### src/rtl/zint_ack_pkg.sv
// Shared definitions for the Z80 IM2 interrupt responder (zint_ack).
// Holds the state encodings, the RETI opcode bytes and the default sizes.
package zint_ack_pkg;

    // Default number of sources and index width (clog2 of the source count)
    localparam int NSRC_DEF = 4;
    localparam int IDXW_DEF = 2;

    // Main acknowledge FSM
    typedef enum logic [1:0] {
        ST_IDLE = 2'd0,
        ST_ACK  = 2'd1,
        ST_DONE = 2'd2
    } ack_state_t;

    // RETI opcode decoder FSM (ED prefix seen or not)
    typedef enum logic {
        RS_IDLE = 1'b0,
        RS_ED   = 1'b1
    } reti_state_t;

    // RETI is the two-byte opcode ED 4D
    localparam logic [7:0] OP_ED = 8'hED;
    localparam logic [7:0] OP_4D = 8'h4D;

endpackage

### src/rtl/zint_prio.sv
// Fixed-priority encoder: bit 0 is the highest priority.
// Reports whether any request is set and the index of the winning one.
module zint_prio #(
    parameter int N = 4,
    parameter int W = 2
) (
    input  logic [N-1:0] i_req,
    output logic         o_any,
    output logic [W-1:0] o_idx
);

    // Scan from the lowest priority upward so the lowest set index wins last
    always_comb begin
        o_any = |i_req;
        o_idx = '0;
        for (int i = N - 1; i >= 0; i--) begin
            if (i_req[i]) begin
                o_idx = W'(i);
            end
        end
    end

endmodule

### src/rtl/zint_ack.sv
// Z80 IM2 interrupt responder and prioritiser.
// Latches per-source request strobes, drives /INT, answers the INTACK cycle
// (M1 + IORQ, qualified on the Z80 clock falling edge) with an even IM2 vector
// and pulses int_ack on the source that was acknowledged.
// Optional feature macro: ZINT_RETI_EN builds an in-service mask and a RETI
// (ED 4D) decoder so that an active handler masks itself and all lower
// priority sources until it returns.
module zint_ack
    import zint_ack_pkg::*;
#(
    parameter int NSRC = NSRC_DEF,
    parameter int IDXW = IDXW_DEF
) (
    input  logic            i_fclk,
    input  logic            i_rst_n,
    input  logic            i_zpos,
    input  logic            i_zneg,
    input  logic            i_iorq_n,
    input  logic            i_m1_n,
    input  logic            i_mreq_n,
    input  logic [7:0]      i_din,
    input  logic [NSRC-1:0] i_int_req,
    input  logic [7:0]      i_vec_base,
    output logic            o_int_n,
    output logic            o_vec_oe,
    output logic [7:0]      o_vec_out,
    output logic [NSRC-1:0] o_int_ack
);

    // ------------------------------------------------------------------
    // State
    // ------------------------------------------------------------------
    ack_state_t      r_state;
    logic [NSRC-1:0] r_pend;
    logic            r_int_n;
    logic            r_vec_oe;
    logic [7:0]      r_vec_out;
    logic [NSRC-1:0] r_int_ack;

    logic [NSRC-1:0] w_elig;
    logic            w_elig_any;
    logic [IDXW-1:0] w_elig_idx;
    logic [IDXW-1:0] w_vec_idx;
    logic            w_intack;
    logic [NSRC-1:0] w_ack_mask;

    // INTACK: M1 and IORQ both low, sampled on the Z80 clock falling edge
    assign w_intack = (r_state == ST_IDLE) && i_zneg && !i_iorq_n && !i_m1_n;

    // Only a real (non-spurious) acknowledge touches pend / isr / int_ack
    assign w_ack_mask = (w_intack && w_elig_any) ? (NSRC'(1) << w_elig_idx) : '0;

    // Spurious acknowledges answer with the all-ones index
    assign w_vec_idx = w_elig_any ? w_elig_idx : '1;

    // Winner among the eligible sources
    zint_prio #(
        .N (NSRC),
        .W (IDXW)
    ) u_prio_elig (
        .i_req (w_elig),
        .o_any (w_elig_any),
        .o_idx (w_elig_idx)
    );

`ifdef ZINT_RETI_EN
    // ------------------------------------------------------------------
    // In-service mask and RETI decoder
    // ------------------------------------------------------------------
    logic [NSRC-1:0] r_isr;
    reti_state_t     r_rstate;
    logic            w_isr_any;
    logic [IDXW-1:0] w_isr_idx;
    logic            w_fetch;
    logic            w_reti;
    logic [NSRC-1:0] w_isr_clr;
    logic            w_unused_ok;

    // Highest-priority source currently in service
    zint_prio #(
        .N (NSRC),
        .W (IDXW)
    ) u_prio_isr (
        .i_req (r_isr),
        .o_any (w_isr_any),
        .o_idx (w_isr_idx)
    );

    // A source is eligible only if it outranks every handler in service
    genvar gi;
    generate
        for (gi = 0; gi < NSRC; gi++) begin : g_elig
            assign w_elig[gi] = r_pend[gi] &&
                                (!w_isr_any || (IDXW'(gi) < w_isr_idx));
        end
    endgenerate

    // Opcode fetch: M1 + MREQ with IORQ idle, data valid at Z80 rising edge
    assign w_fetch   = i_zpos && !i_m1_n && !i_mreq_n && i_iorq_n;
    assign w_reti    = w_fetch && (r_rstate == RS_ED) && (i_din == OP_4D);
    assign w_isr_clr = (w_reti && w_isr_any) ? (NSRC'(1) << w_isr_idx) : '0;

    // Low vector bits are replaced by the index field
    assign w_unused_ok = &{1'b0, i_vec_base[IDXW:0]};

    // In-service bits: set on acknowledge, highest one retired by RETI
    always_ff @(posedge i_fclk or negedge i_rst_n) begin
        if (!i_rst_n) begin
            r_isr <= '0;
        end else begin
            r_isr <= (r_isr & ~w_isr_clr) | w_ack_mask;
        end
    end

    // Track the ED prefix across opcode fetches; repeated ED keeps it armed
    always_ff @(posedge i_fclk or negedge i_rst_n) begin
        if (!i_rst_n) begin
            r_rstate <= RS_IDLE;
        end else if (w_fetch) begin
            case (r_rstate)
                RS_IDLE: begin
                    if (i_din == OP_ED) begin
                        r_rstate <= RS_ED;
                    end
                end
                RS_ED: begin
                    if (i_din != OP_ED) begin
                        r_rstate <= RS_IDLE;
                    end
                end
                default: r_rstate <= RS_IDLE;
            endcase
        end
    end
`else
    // Without nesting every pending source may interrupt
    logic w_unused_ok;

    assign w_elig      = r_pend;
    assign w_unused_ok = &{1'b0, i_vec_base[IDXW:0], i_zpos, i_mreq_n, i_din};
`endif

    // ------------------------------------------------------------------
    // Pending requests: a new strobe wins over a same-cycle acknowledge
    // ------------------------------------------------------------------
    always_ff @(posedge i_fclk or negedge i_rst_n) begin
        if (!i_rst_n) begin
            r_pend <= '0;
        end else begin
            r_pend <= (r_pend & ~w_ack_mask) | i_int_req;
        end
    end

    // ------------------------------------------------------------------
    // Acknowledge FSM with registered bus and /INT outputs
    // ------------------------------------------------------------------
    always_ff @(posedge i_fclk or negedge i_rst_n) begin
        if (!i_rst_n) begin
            r_state   <= ST_IDLE;
            r_int_n   <= 1'b1;
            r_vec_oe  <= 1'b0;
            r_vec_out <= '0;
            r_int_ack <= '0;
        end else begin
            r_int_ack <= '0;
            case (r_state)
                ST_IDLE: begin
                    r_int_n <= ~w_elig_any;
                    if (w_intack) begin
                        r_state   <= ST_ACK;
                        r_int_n   <= 1'b1;
                        r_vec_oe  <= 1'b1;
                        r_vec_out <= {i_vec_base[7:IDXW+1], w_vec_idx, 1'b0};
                        r_int_ack <= w_ack_mask;
                    end
                end
                ST_ACK: begin
                    // Vector stays on the bus until the CPU releases IORQ
                    r_int_n <= 1'b1;
                    if (i_iorq_n) begin
                        r_state  <= ST_DONE;
                        r_vec_oe <= 1'b0;
                    end
                end
                ST_DONE: begin
                    // One-cycle gap before /INT may be asserted again
                    r_int_n <= 1'b1;
                    r_state <= ST_IDLE;
                end
                default: begin
                    r_state  <= ST_IDLE;
                    r_int_n  <= 1'b1;
                    r_vec_oe <= 1'b0;
                end
            endcase
        end
    end

    assign o_int_n   = r_int_n;
    assign o_vec_oe  = r_vec_oe;
    assign o_vec_out = r_vec_out;
    assign o_int_ack = r_int_ack;

endmodule
### config.mk
export PLATFORM = asap7
export DESIGN_NAME = zint_ack
export DESIGN_NICKNAME = d
export VERILOG_FILES = /design/src/rtl/zint_ack_pkg.sv /design/src/rtl/zint_prio.sv /design/src/rtl/zint_ack.sv
export SDC_FILE = /design/constraint.sdc
export NUM_CORES = 1
export LEC_CHECK = 0
export BUFFER_PORTS_ARGS = -buffer_cell BUFx2_ASAP7_75t_R
export CORE_MARGIN = 1
export CORE_UTILIZATION = 45
export CORNER = TC
export DETAILED_ROUTE_END_ITERATION = 10
export PLACE_DENSITY_LB_ADDON = 0.08
export SETUP_SLACK_MARGIN = 5.0
export SYNTH_ARGS = -nofsm -noshare
export SYNTH_HDL_FRONTEND = slang
export SYNTH_SLANG_ARGS = --single-unit
### constraint.sdc
# times in ps, capacitances in fF
create_clock -name i_fclk -period 247 [get_ports i_fclk]
set_input_delay 49.4 -clock i_fclk [delete_from_list [all_inputs] [get_ports i_fclk]]
set_output_delay 49.4 -clock i_fclk [all_outputs]
set_load 3 [all_outputs]
==> flow_metrics.env, run 1 <==
export IMPL_worst_slew_pin_slew_ps=84.4
export IMPL_drc=0
export IMPL_area_growth_pct=31.3
export IMPL_drt_wl_total_um=224
export IMPL_io_pins=41
export IMPL_post_route_min_period_ps=213
export IMPL_wl_m3_um=102
export IMPL_startpoint="r_state[1]"
export IMPL_pre_cts_ws_ps=41.1
export IMPL_dp_hpwl_um=163
export IMPL_peakVddDrop_mv=6.67
export IMPL_cp_start_kind="register"
export IMPL_power_density_mw_per_mm2=18000
export IMPL_hold_buffers=0
export IMPL_cts_path_max_buffers=2
export IMPL_dieArea_um2=53.0
export IMPL_cp_data_arrival_time_ps=243
export IMPL_fin_ws_ps=33.7
export IMPL_setup_tns_final_ps=0
export IMPL_rsz0062_at_grt="no"
export IMPL_avgRoutedWirePerCell_um=1.35
export IMPL_syn_area_um2=12.5
export IMPL_die_h_um=7.28
export IMPL_place_area_um2=16.0
export IMPL_path_class="reg2reg"
export IMPL_syn_area_per_cell_um2=0.151
export IMPL_gr_total_overflow=0
export IMPL_htree_levels=1
export IMPL_cts_buffers=3
export IMPL_grt_pass1_vias=869
export IMPL_ctsResizeCount=0
export IMPL_viasPerCell=5.46
export IMPL_r2r_start="r_state[1]"
export IMPL_post_cts_setup_buffer_count=0
export IMPL_rows=19
export IMPL_drv_slew=0
export IMPL_worst_clock_skew_ps=4.74
export IMPL_layout_drive_gt1_share_pct=35.9
export IMPL_design_core_area_um2=26.9
export IMPL_cts_tree="built"
export IMPL_instances_no_fill=166
export IMPL_p_leak_uw=0.0103
export IMPL_setup_viol=0
export IMPL_yosysUniqueCellTypes=23
export IMPL_dr_wl_m4_um=26
export IMPL_grt_pass1_wl_um=365
export IMPL_slew_headroom_pct=73.6
export IMPL_clkTransAtPathRegs_ps=35
export IMPL_fin_crit_sh_pct=86.4
export IMPL_final_common_cell="BUFx2"
export IMPL_initial_utilization_pct=46.7
export IMPL_hold_class="in2async"
export IMPL_wl_m2_um=79
export IMPL_critPathMaxFanout=10
export IMPL_ys_seq_area_share_pct=57.4
export IMPL_synthCells=83
export IMPL_fin_area_um2=16.5
export IMPL_maxCapViolations=0
export IMPL_outcome="completed"
export IMPL_antenna_cells=0
export IMPL_insertion_delay_ps=47
export IMPL_cp_end_kind="register"
export IMPL_dp_cells=162
export IMPL_grt_max_degree=20
export IMPL_port_buffers=26
export IMPL_grt_usage_pct=5.57
export IMPL_required_ps=277
export IMPL_drt_iter0_drc=0
export IMPL_ys_seq_elements=19
export IMPL_routed_via_count=907
export IMPL_finalHoldViolations=0
export IMPL_final_cell_mix="BUFx2 (29), INVx1 (21), DFFASRHQNx1 (19), TIEHIx1 (19), AO21x1 (7)"
export IMPL_fmax_mhz=4690
export IMPL_yosys_warnings=1
export IMPL_gp_congestion=0.476
export IMPL_cts_sinks=19
export IMPL_clock_root_buffer="BUFx2"
export IMPL_first_pass_iters=1
export IMPL_fin_nets=156
export IMPL_drtAntennaViolNets=0
export IMPL_dieWidth_um=7.28
==> registers in the layout, summed over array words and instances (netlist names) <==
name / cells
o_int_ack: 4
o_int_n: 1
o_vec_oe: 1
o_vec_out: 7
r_pend: 4
r_state: 2
==> per-layer routing <==
| metal | vias up | share of wire, % | global-route usage (%) |
|---|---|---|---|
| M1 | 338 | - | - |
| M2 | 496 | 35 | 11.7 |
| M3 | 57 | 46 | 10.1 |
| M4 | 16 | 12 | 2.84 |
| M5 | 0 | 7.1 | 3.16 |
| M6 | 0 | 0 | 0 |
| M7 | - | 0 | 0 |
==> synth_stat cells (all sizes together) <==
library cell / number / area (um2)
DFFASRHQN: 19 / 7.20
NOR2: 1 / 0.146
OR3: 1 / 0.0875
AND2: 3 / 0.321
AO22: 1 / 0.146
OA22: 2 / 0.292
TIELO: 1 / 0.0437
AO21: 11 / 1.02
AND3: 5 / 0.452
TIEHI: 1 / 0.0437
NAND2: 1 / 0.0875
AND4: 6 / 0.612
OR4: 2 / 0.204
INV: 21 / 0.919
BUF: 3 / 0.292
OA211: 1 / 0.117
OA21: 2 / 0.204
OAI21: 1 / 0.117
AO31: 1 / 0.233
==> final timing paths <==
| check | depth (start not counted) | end | slack (ps) |
|---|---|---|---|
| worst min register to register | 1 | o_int_n | 65 |
| worst max register to register | 3 | o_vec_out[2] | 34 |
| worst min-delay path | 1 | o_vec_out[4] | 6 |
| max in group asynchronous | 1 | o_int_n | 193 |
| worst max-delay path | 3 | o_vec_out[2] | 34 |
| min in group i_fclk | 3 | r_pend[1] | 14 |
==> worst max-delay path, cell delays in order, from the launching register on <==
cell         delay, ps
DFFASRHQNx1         81
NAND2x1             26
OR4x1               50
AO22x2              38
==> through the flow <==
step / power [uW] / utilization [%] / hold WS (ps)
floorplan: 207 / - / 22.7
global placement: 239 / 59.7 / 63.6
detailed placement: 240 / 59.7 / 64.6
CTS: 297 / 61.3 / 7.51
global route: 305 / 61.3 / 7.66
finish: 296 / 61.3 / 5.63
==> cell type report <==
cell class | instances | area (um2)
Fill cell | 154 | 10.4
Sequential cell | 19 | 7.20
Inverter | 21 | 0.919
Tie cell | 20 | 0.875
Tap cell | 38 | 1.11
Timing Repair Buffer | 26 | 1.90
Clock buffer | 4 | 0.423
Multi-Input combinational cell | 38 | 4.04
==> cells by family after synthesis <==
group | synth area share (%)
flip-flops | 57.4
AND/OR/NAND/NOR | 15.2
buffers and inverters | 9.65
other | 0.698
AO/OA/AOI/OAI | 17.0
==> where the power goes <==
| part | leakage, uW | switching [uW] | internal, uW |
|---|---|---|---|
| combinational | 0.00662 | 62.7 | 54.9 |
| sequential | 0.00322 | 11.5 | 108 |
| clock | 0.000512 | 28.7 | 29.5 |
| total | 0.0103 | 103 | 193 |
(Power assumes the default switching activity.)
==> run 2, diff against run 1 <==
==> constraint.sdc (replaced) <==
# times in ps, capacitances in fF
create_clock -name i_fclk -period 247 [get_ports i_fclk]
set_input_delay 12.35 -clock i_fclk [delete_from_list [all_inputs] [get_ports i_fclk]]
set_output_delay 12.35 -clock i_fclk [all_outputs]
set_load 3 [all_outputs]
==> run 2 against run 1 <==
Against the previous run: the run now ends with hold timing unresolved; cell area is 6.6% higher; sequential power hardly changed; register-to-register slack hardly changed; worst setup slack worse by 0.13 ps; largest power group is now combinational cells; highest routed layer unchanged; hold slack worse by 5.9 ps; critical endpoint unchanged; combinational power hardly changed; clock power hardly changed; first-iteration DRC count is 1 higher; largest cell class unchanged.
==> flow_metrics.env, run 2 (synthesis gave the netlist of run 1 again) <==
export IMPL_p_leak_uw=0.0114
export IMPL_dp_hpwl_um=163
export IMPL_rsz0062_at_grt="no"
export IMPL_fin_nets=171
export IMPL_clkTransAtPathRegs_ps=35
export IMPL_crit_chain="NAND2x1 > OR4x1 > AO22x2"
export IMPL_area_growth_pct=40.0
export IMPL_peakVddDrop_mv=6.69
export IMPL_insertion_delay_ps=46
export IMPL_fmax_mhz=4690
export IMPL_dieWidth_um=7.28
export IMPL_grt_pass1_wl_um=382
export IMPL_design_core_area_um2=26.9
export IMPL_initial_utilization_pct=46.7
export IMPL_cp_end_kind="register"
export IMPL_cts_tree="built"
export IMPL_fin_crit_sh_pct=86.4
export IMPL_final_cell_mix="BUFx2 (44), INVx1 (21), DFFASRHQNx1 (19), TIEHIx1 (19), AO21x1 (7)"
export IMPL_slew_headroom_pct=73.8
export IMPL_largest_register_ff_count=7
export IMPL_port_buffers=26
export IMPL_hold_slack_ps=-0.244
export IMPL_gr_total_overflow=0
export IMPL_grt_pass1_vias=920
export IMPL_setup_tns_final_ps=0
export IMPL_path_class="reg2reg"
export IMPL_cp_top_family="flip-flops"
export IMPL_post_route_min_period_ps=213
export IMPL_seq_area_um2=7.20
export IMPL_htree_levels=1
export IMPL_die_h_um=7.28
export IMPL_instances_no_fill=181
export IMPL_clock_root_buffer="BUFx2"
export IMPL_critPathMaxFanout=10
export IMPL_multiInputGateArea_um2=4.04
export IMPL_finalHoldViolations=2
export IMPL_maxCapViolations=0
export IMPL_dp_cells=162
export IMPL_critPathMaxStageDelay_ps=81
export IMPL_layout_drive_gt1_share_pct=42.7
export IMPL_drt_iter0_drc=1
export IMPL_final_common_cell="BUFx2"
export IMPL_rows=19
export IMPL_outcome="complete, but fails checks"
export IMPL_worst_clock_skew_ps=4.52
export IMPL_antenna_cells=0
export IMPL_drv_slew=0
export IMPL_violations="hold timing"
export IMPL_fillers=150
export IMPL_setup_viol=0
export IMPL_routed_via_count=950
export IMPL_hold_class="in2async"
export IMPL_cts_buffers=3
export IMPL_cp_data_arrival_time_ps=243
export IMPL_cp_start_kind="register"
export IMPL_cts_path_max_buffers=2
export IMPL_avgRoutedWirePerCell_um=1.26
export IMPL_drt_wl_total_um=228
export IMPL_worst_slew_pin_slew_ps=83.7
export IMPL_required_ps=277
export IMPL_ctsResizeCount=0
export IMPL_grt_usage_pct=5.75
export IMPL_drc=0
export IMPL_critPathBufInv=0
export IMPL_viasPerCell=5.25
export IMPL_slowest_stage="DFFASRHQNx1"
export IMPL_gp_congestion=0.476
export IMPL_cts_sinks=19
export IMPL_dieArea_um2=53.0
export IMPL_grt_max_degree=20
export IMPL_first_pass_iters=2
export IMPL_drtAntennaViolNets=0
export IMPL_power_density_mw_per_mm2=17000
export IMPL_io_pins=41
[run 2: cell types whose count changed in the layout (fill, tap and decap cells not counted)]
cell   before  now
BUFx2      29   44
[run 2: through the flow]
| stage | utilization [%] | cell area [um2] | worst slack (ps) | total power (uW) | hold slack, ps |
|---|---|---|---|---|---|
| after global placement | 59.7 | 16.0 | 45.6 | 239 | 26.6 |
| final | 65.3 | 17.6 | 33.6 | 299 | -0.244 |
| after detailed placement | 59.7 | 16.0 | 44.6 | 240 | 27.6 |
| after CTS | 65.1 | 17.5 | 36.9 | 301 | 0.404 |
| after global routing | 65.3 | 17.6 | 28.4 | 309 | 1.06 |
| after floorplan | - | 13.3 | 56.2 | 207 | -14.3 |
[run 2: final timing paths]
kind                              start           end  cells past startpoint  slack [ps]
setup / recovery             r_state[1]  o_vec_out[2]                      3          34
hold / removal                  i_rst_n  o_vec_out[4]                      3        -0.2
setup reg to reg             r_state[1]  o_vec_out[2]                      3          34
hold reg to reg               r_pend[1]     r_pend[1]                      1          65
max in group asynchronous       i_rst_n       o_int_n                      3         199
min in group i_fclk        i_int_req[3]     r_pend[3]                      3           2
[run 2: worst reg2reg max path, delay by kind of cell, from the launching register on]
family / cells / stage delay (ps)
compound gates: 1 / 39
flops: 1 / 81
simple gates: 2 / 77
[run 2: timing repair]
action                    4_1_cts  5_1_grt
hold endpoints to repair       29        1
setup buffers                   0        0
hold buffers                   14        1
[run 2: layout make-up]
| class | count | area share (%) |
|---|---|---|
| sequential | 19 | 41.0 |
| multi-input combinational | 38 | 23.0 |
| timing repair buffer | 41 | 17.0 |
| tap | 38 | 6.31 |
| inverter | 21 | 5.23 |
| tie | 20 | 4.98 |
| clock buffer | 4 | 2.41 |
[run 2: report_power, final]
part	internal, uW	total, uW	switching, uW
logic	57.9	121	63.3
clock network	29.5	58.0	28.5
registers	108	120	11.5
total	196	299	103
[run 2: layer usage]
metal / up-vias / part of all wire [%] / wire length [um] / global-route usage [%]
M1: 368 / - / - / -
M2: 513 / 36 / 83 / 12.0
M6: 0 / 0 / 0 / 0
M3: 53 / 46 / 106 / 10.9
M4: 16 / 9.6 / 22 / 2.52
M5: 0 / 6.6 / 15 / 3.24
M7: - / 0 / 0 / 0
==> run 3, diff against run 2 <==
Settings changed: ABC_AREA set to 1.
==> run 3 against run 2 <==
Against the previous run: the run still ends with hold timing unresolved; worst setup slack lost 5.5 ps; critical path depth grew 1; register-to-register slack lost 6 ps; clock power shrank 24%; sequential share of layout area shrank 2.5 points; via count shrank 3.2%; clock skew shrank 0.51 ps; sequential cell count is the same; die area grew 5.1%; first-iteration DRC count grew to 43 times the previous value; sequential power shrank 31%; critical path type unchanged.
==> flow_metrics.env, run 3 <==
export IMPL_antenna_cells=0
export IMPL_viasPerCell=4.65
export IMPL_layout_drive_gt1_share_pct=38.1
export IMPL_final_core_util_pct=67.5
export IMPL_violations="hold timing"
export IMPL_place_area_um2=16.7
export IMPL_critPathBufInv=0
export IMPL_fin_nets=188
export IMPL_drt_iter0_drc=43
export IMPL_intPower_uw=120
export IMPL_path_class="reg2reg"
export IMPL_grt_pass1_vias=940
export IMPL_required_ps=277
export IMPL_reg2reg_depth=4
export IMPL_worst_slew_pin_slew_ps=116
export IMPL_ctsResizeCount=0
export IMPL_rows=19
export IMPL_critPathMaxFanout=20
export IMPL_critPathMaxStageDelay_ps=74
export IMPL_drc=0
export IMPL_cts_buffers=3
export IMPL_seq_power_share_pct=44.7
export IMPL_clkTransAtPathRegs_ps=33
export IMPL_post_cts_setup_buffer_count=0
export IMPL_grt_max_degree=21
export IMPL_die_h_um=7.46
export IMPL_fin_area_um2=18.7
export IMPL_initial_utilization_pct=48.5
export IMPL_worst_clock_skew_ps=4.02
export IMPL_cts_path_max_buffers=2
export IMPL_drt_wl_total_um=207
export IMPL_cts_sinks=19
export IMPL_hold_buffers=22
export IMPL_port_buffers=26
export IMPL_ys_seq_area_share_pct=53.6
export IMPL_syn_area_per_cell_um2=0.146
export IMPL_netlist_top_cells_count="INVx1 (28), DFFASRHQNx1 (19), NAND2x1 (11), OAI21x1 (11)"
export IMPL_crit_cells=4
export IMPL_synth_main_ff_cell="DFFASRHQNx1"
export IMPL_largest_register_ff_count=7
export IMPL_maxCapViolations=0
export IMPL_finalHoldViolations=1
export IMPL_drtAntennaViolNets=0
export IMPL_p_leak_uw=0.0121
export IMPL_setup_viol=0
export IMPL_pre_cts_ws_ps=30.5
export IMPL_power_density_mw_per_mm2=9940
export IMPL_fillers=157
export IMPL_cp_top_family="simple AND/OR/NAND/NOR gates"
export IMPL_peakVddDrop_mv=6.56
export IMPL_crit_chain="AND2x4 > NAND3x2 > OAI21x1 > NAND2x2"
export IMPL_power_switching_uw=66.0
export IMPL_cp_end_kind="register"
export IMPL_drv_slew=0
export IMPL_ys_seq_elements=19
export IMPL_post_route_min_period_ps=219
export IMPL_hold_class="in2async"
export IMPL_first_pass_iters=2
export IMPL_swShare_pct=35.5
export IMPL_dieArea_um2=55.7
export IMPL_fin_crit_sh_pct=88.6
export IMPL_netlist_top_cells_area="DFFASRHQNx1 (54%), OAI21x1 (9.6%), INVx1 (9.1%), NAND2x1 (7.2%), NOR3x1 (2.4%)"
export IMPL_gr_total_overflow=0
export IMPL_final_common_cell="BUFx2"
export IMPL_hold_slack_ps=-0.369
export IMPL_cp_start_kind="register"
export IMPL_design_core_area_um2=27.7
export IMPL_power_frac_comb_pct=31.6
export IMPL_yosys_warnings=1
export IMPL_outcome="complete, but fails checks"
export IMPL_dieWidth_um=7.46
export IMPL_dr_wl_m4_um=15
export IMPL_fmax_mhz=4570
export IMPL_rsz0062_at_grt="no"
export IMPL_io_pins=41
export IMPL_slowest_stage="DFFASRHQNx1"
export IMPL_dp_hpwl_um=146
export IMPL_htree_levels=1
export IMPL_synth_top_cell_by_area="DFFASRHQNx1"
export IMPL_final_cell_mix="BUFx2 (53), INVx1 (28), DFFASRHQNx1 (19), TIEHIx1 (19)"
export IMPL_cts_tree="built"
export IMPL_grt_usage_pct=4.91
export IMPL_grt_pass1_wl_um=357
export IMPL_wl_m2_um=75
export IMPL_slew_headroom_pct=63.8
export IMPL_gp_congestion=0.481
export IMPL_synthCells=92
export IMPL_synth_most_common_cell="INVx1"
export IMPL_clock_root_buffer="BUFx2"
export IMPL_power_frac_clock_pct=23.8
export IMPL_insertion_delay_ps=46
export IMPL_syn_area_um2=13.4
export IMPL_yosysUniqueCellTypes=22
export IMPL_setup_tns_final_ps=0
export IMPL_avgRoutedWirePerCell_um=1.05
export IMPL_routed_via_count=920
export IMPL_area_growth_pct=39.3
export IMPL_synthDominantCellAreaShare_pct=53.6
export IMPL_wl_m3_um=97
export IMPL_async_reset_ff_share_pct=100
export IMPL_fin_ws_ps=28.1
export IMPL_cp_data_arrival_time_ps=249
run 3: cell count changes in the layout (fill, tap and decap cells not counted), moves of 2 or more:
cell     before  now
NOR2x1        0    2
BUFx2        44   53
OAI21x1       1   11
OA22x2        2    0
AO21x1        7    2
AND4x1        6    0
INVx1        21   28
NOR3x1        0    2
AND3x1        4    1
AO21x2        4    0
OR4x1         2    0
NAND2x1       1   11
run 3: area by class of cell:
type	instances	area, um2	share of cell area, %
multi-input cells	40	4.43	23.7
clock buffers	4	0.292	1.56
tie cells	20	0.875	4.68
flip-flops and latches	19	7.20	38.5
well taps	38	1.11	5.92
repair buffers	49	3.57	19.1
inverters	28	1.22	6.55
run 3: cells by family after synthesis:
group,after synthesis,share of synthesized area [%]
simple gates,26,21.4
other cells,2,0.651
compound gates,14,11.6
buf+inv,31,12.7
flops,19,53.6
run 3: metrics by stage:
step,std cells,total power [uW]
floorplan,110,123
global placement,171,138
detailed placement,171,138
CTS,197,187
global route,198,193
finish,198,186
run 3: power by group through the flow:
stage | Sequential [uW] | Clock [uW] | Combinational, uW
after floorplan | 85.1 | 0 | 38.0
after global placement | 85.4 | 0 | 52.8
after detailed placement | 85.4 | 0 | 53.0
after CTS | 83.1 | 45.1 | 58.9
after global routing | 83.5 | 47.6 | 61.7
final | 83.1 | 44.2 | 58.7
run 3: tightest hold or removal path, stage by stage:
cell,delay (ps)
BUFx2,13
BUFx2,15
BUFx2,43
run 3: path summary, 6_finish.rpt:
kind / startpoint / endpoint / slack (ps)
setup / recovery: r_state[0] / r_pend[3] / 28
setup reg to reg: r_state[0] / r_pend[3] / 28
max in group asynchronous: i_rst_n / o_int_n / 201
hold / removal: i_rst_n / o_int_ack[1] / -0.4
hold reg to reg: o_vec_oe / o_vec_oe / 57
min in group i_fclk: i_iorq_n / r_state[0] / 7
run 3: routing by layer:
layer	global-route usage, %	share of wire [%]	vias up
M7	0	0	-
M1	-	-	378
M3	9.12	47	49
M5	3.62	9.2	0
M4	1.81	7.2	20
M2	9.83	36	473
M6	0	0	0
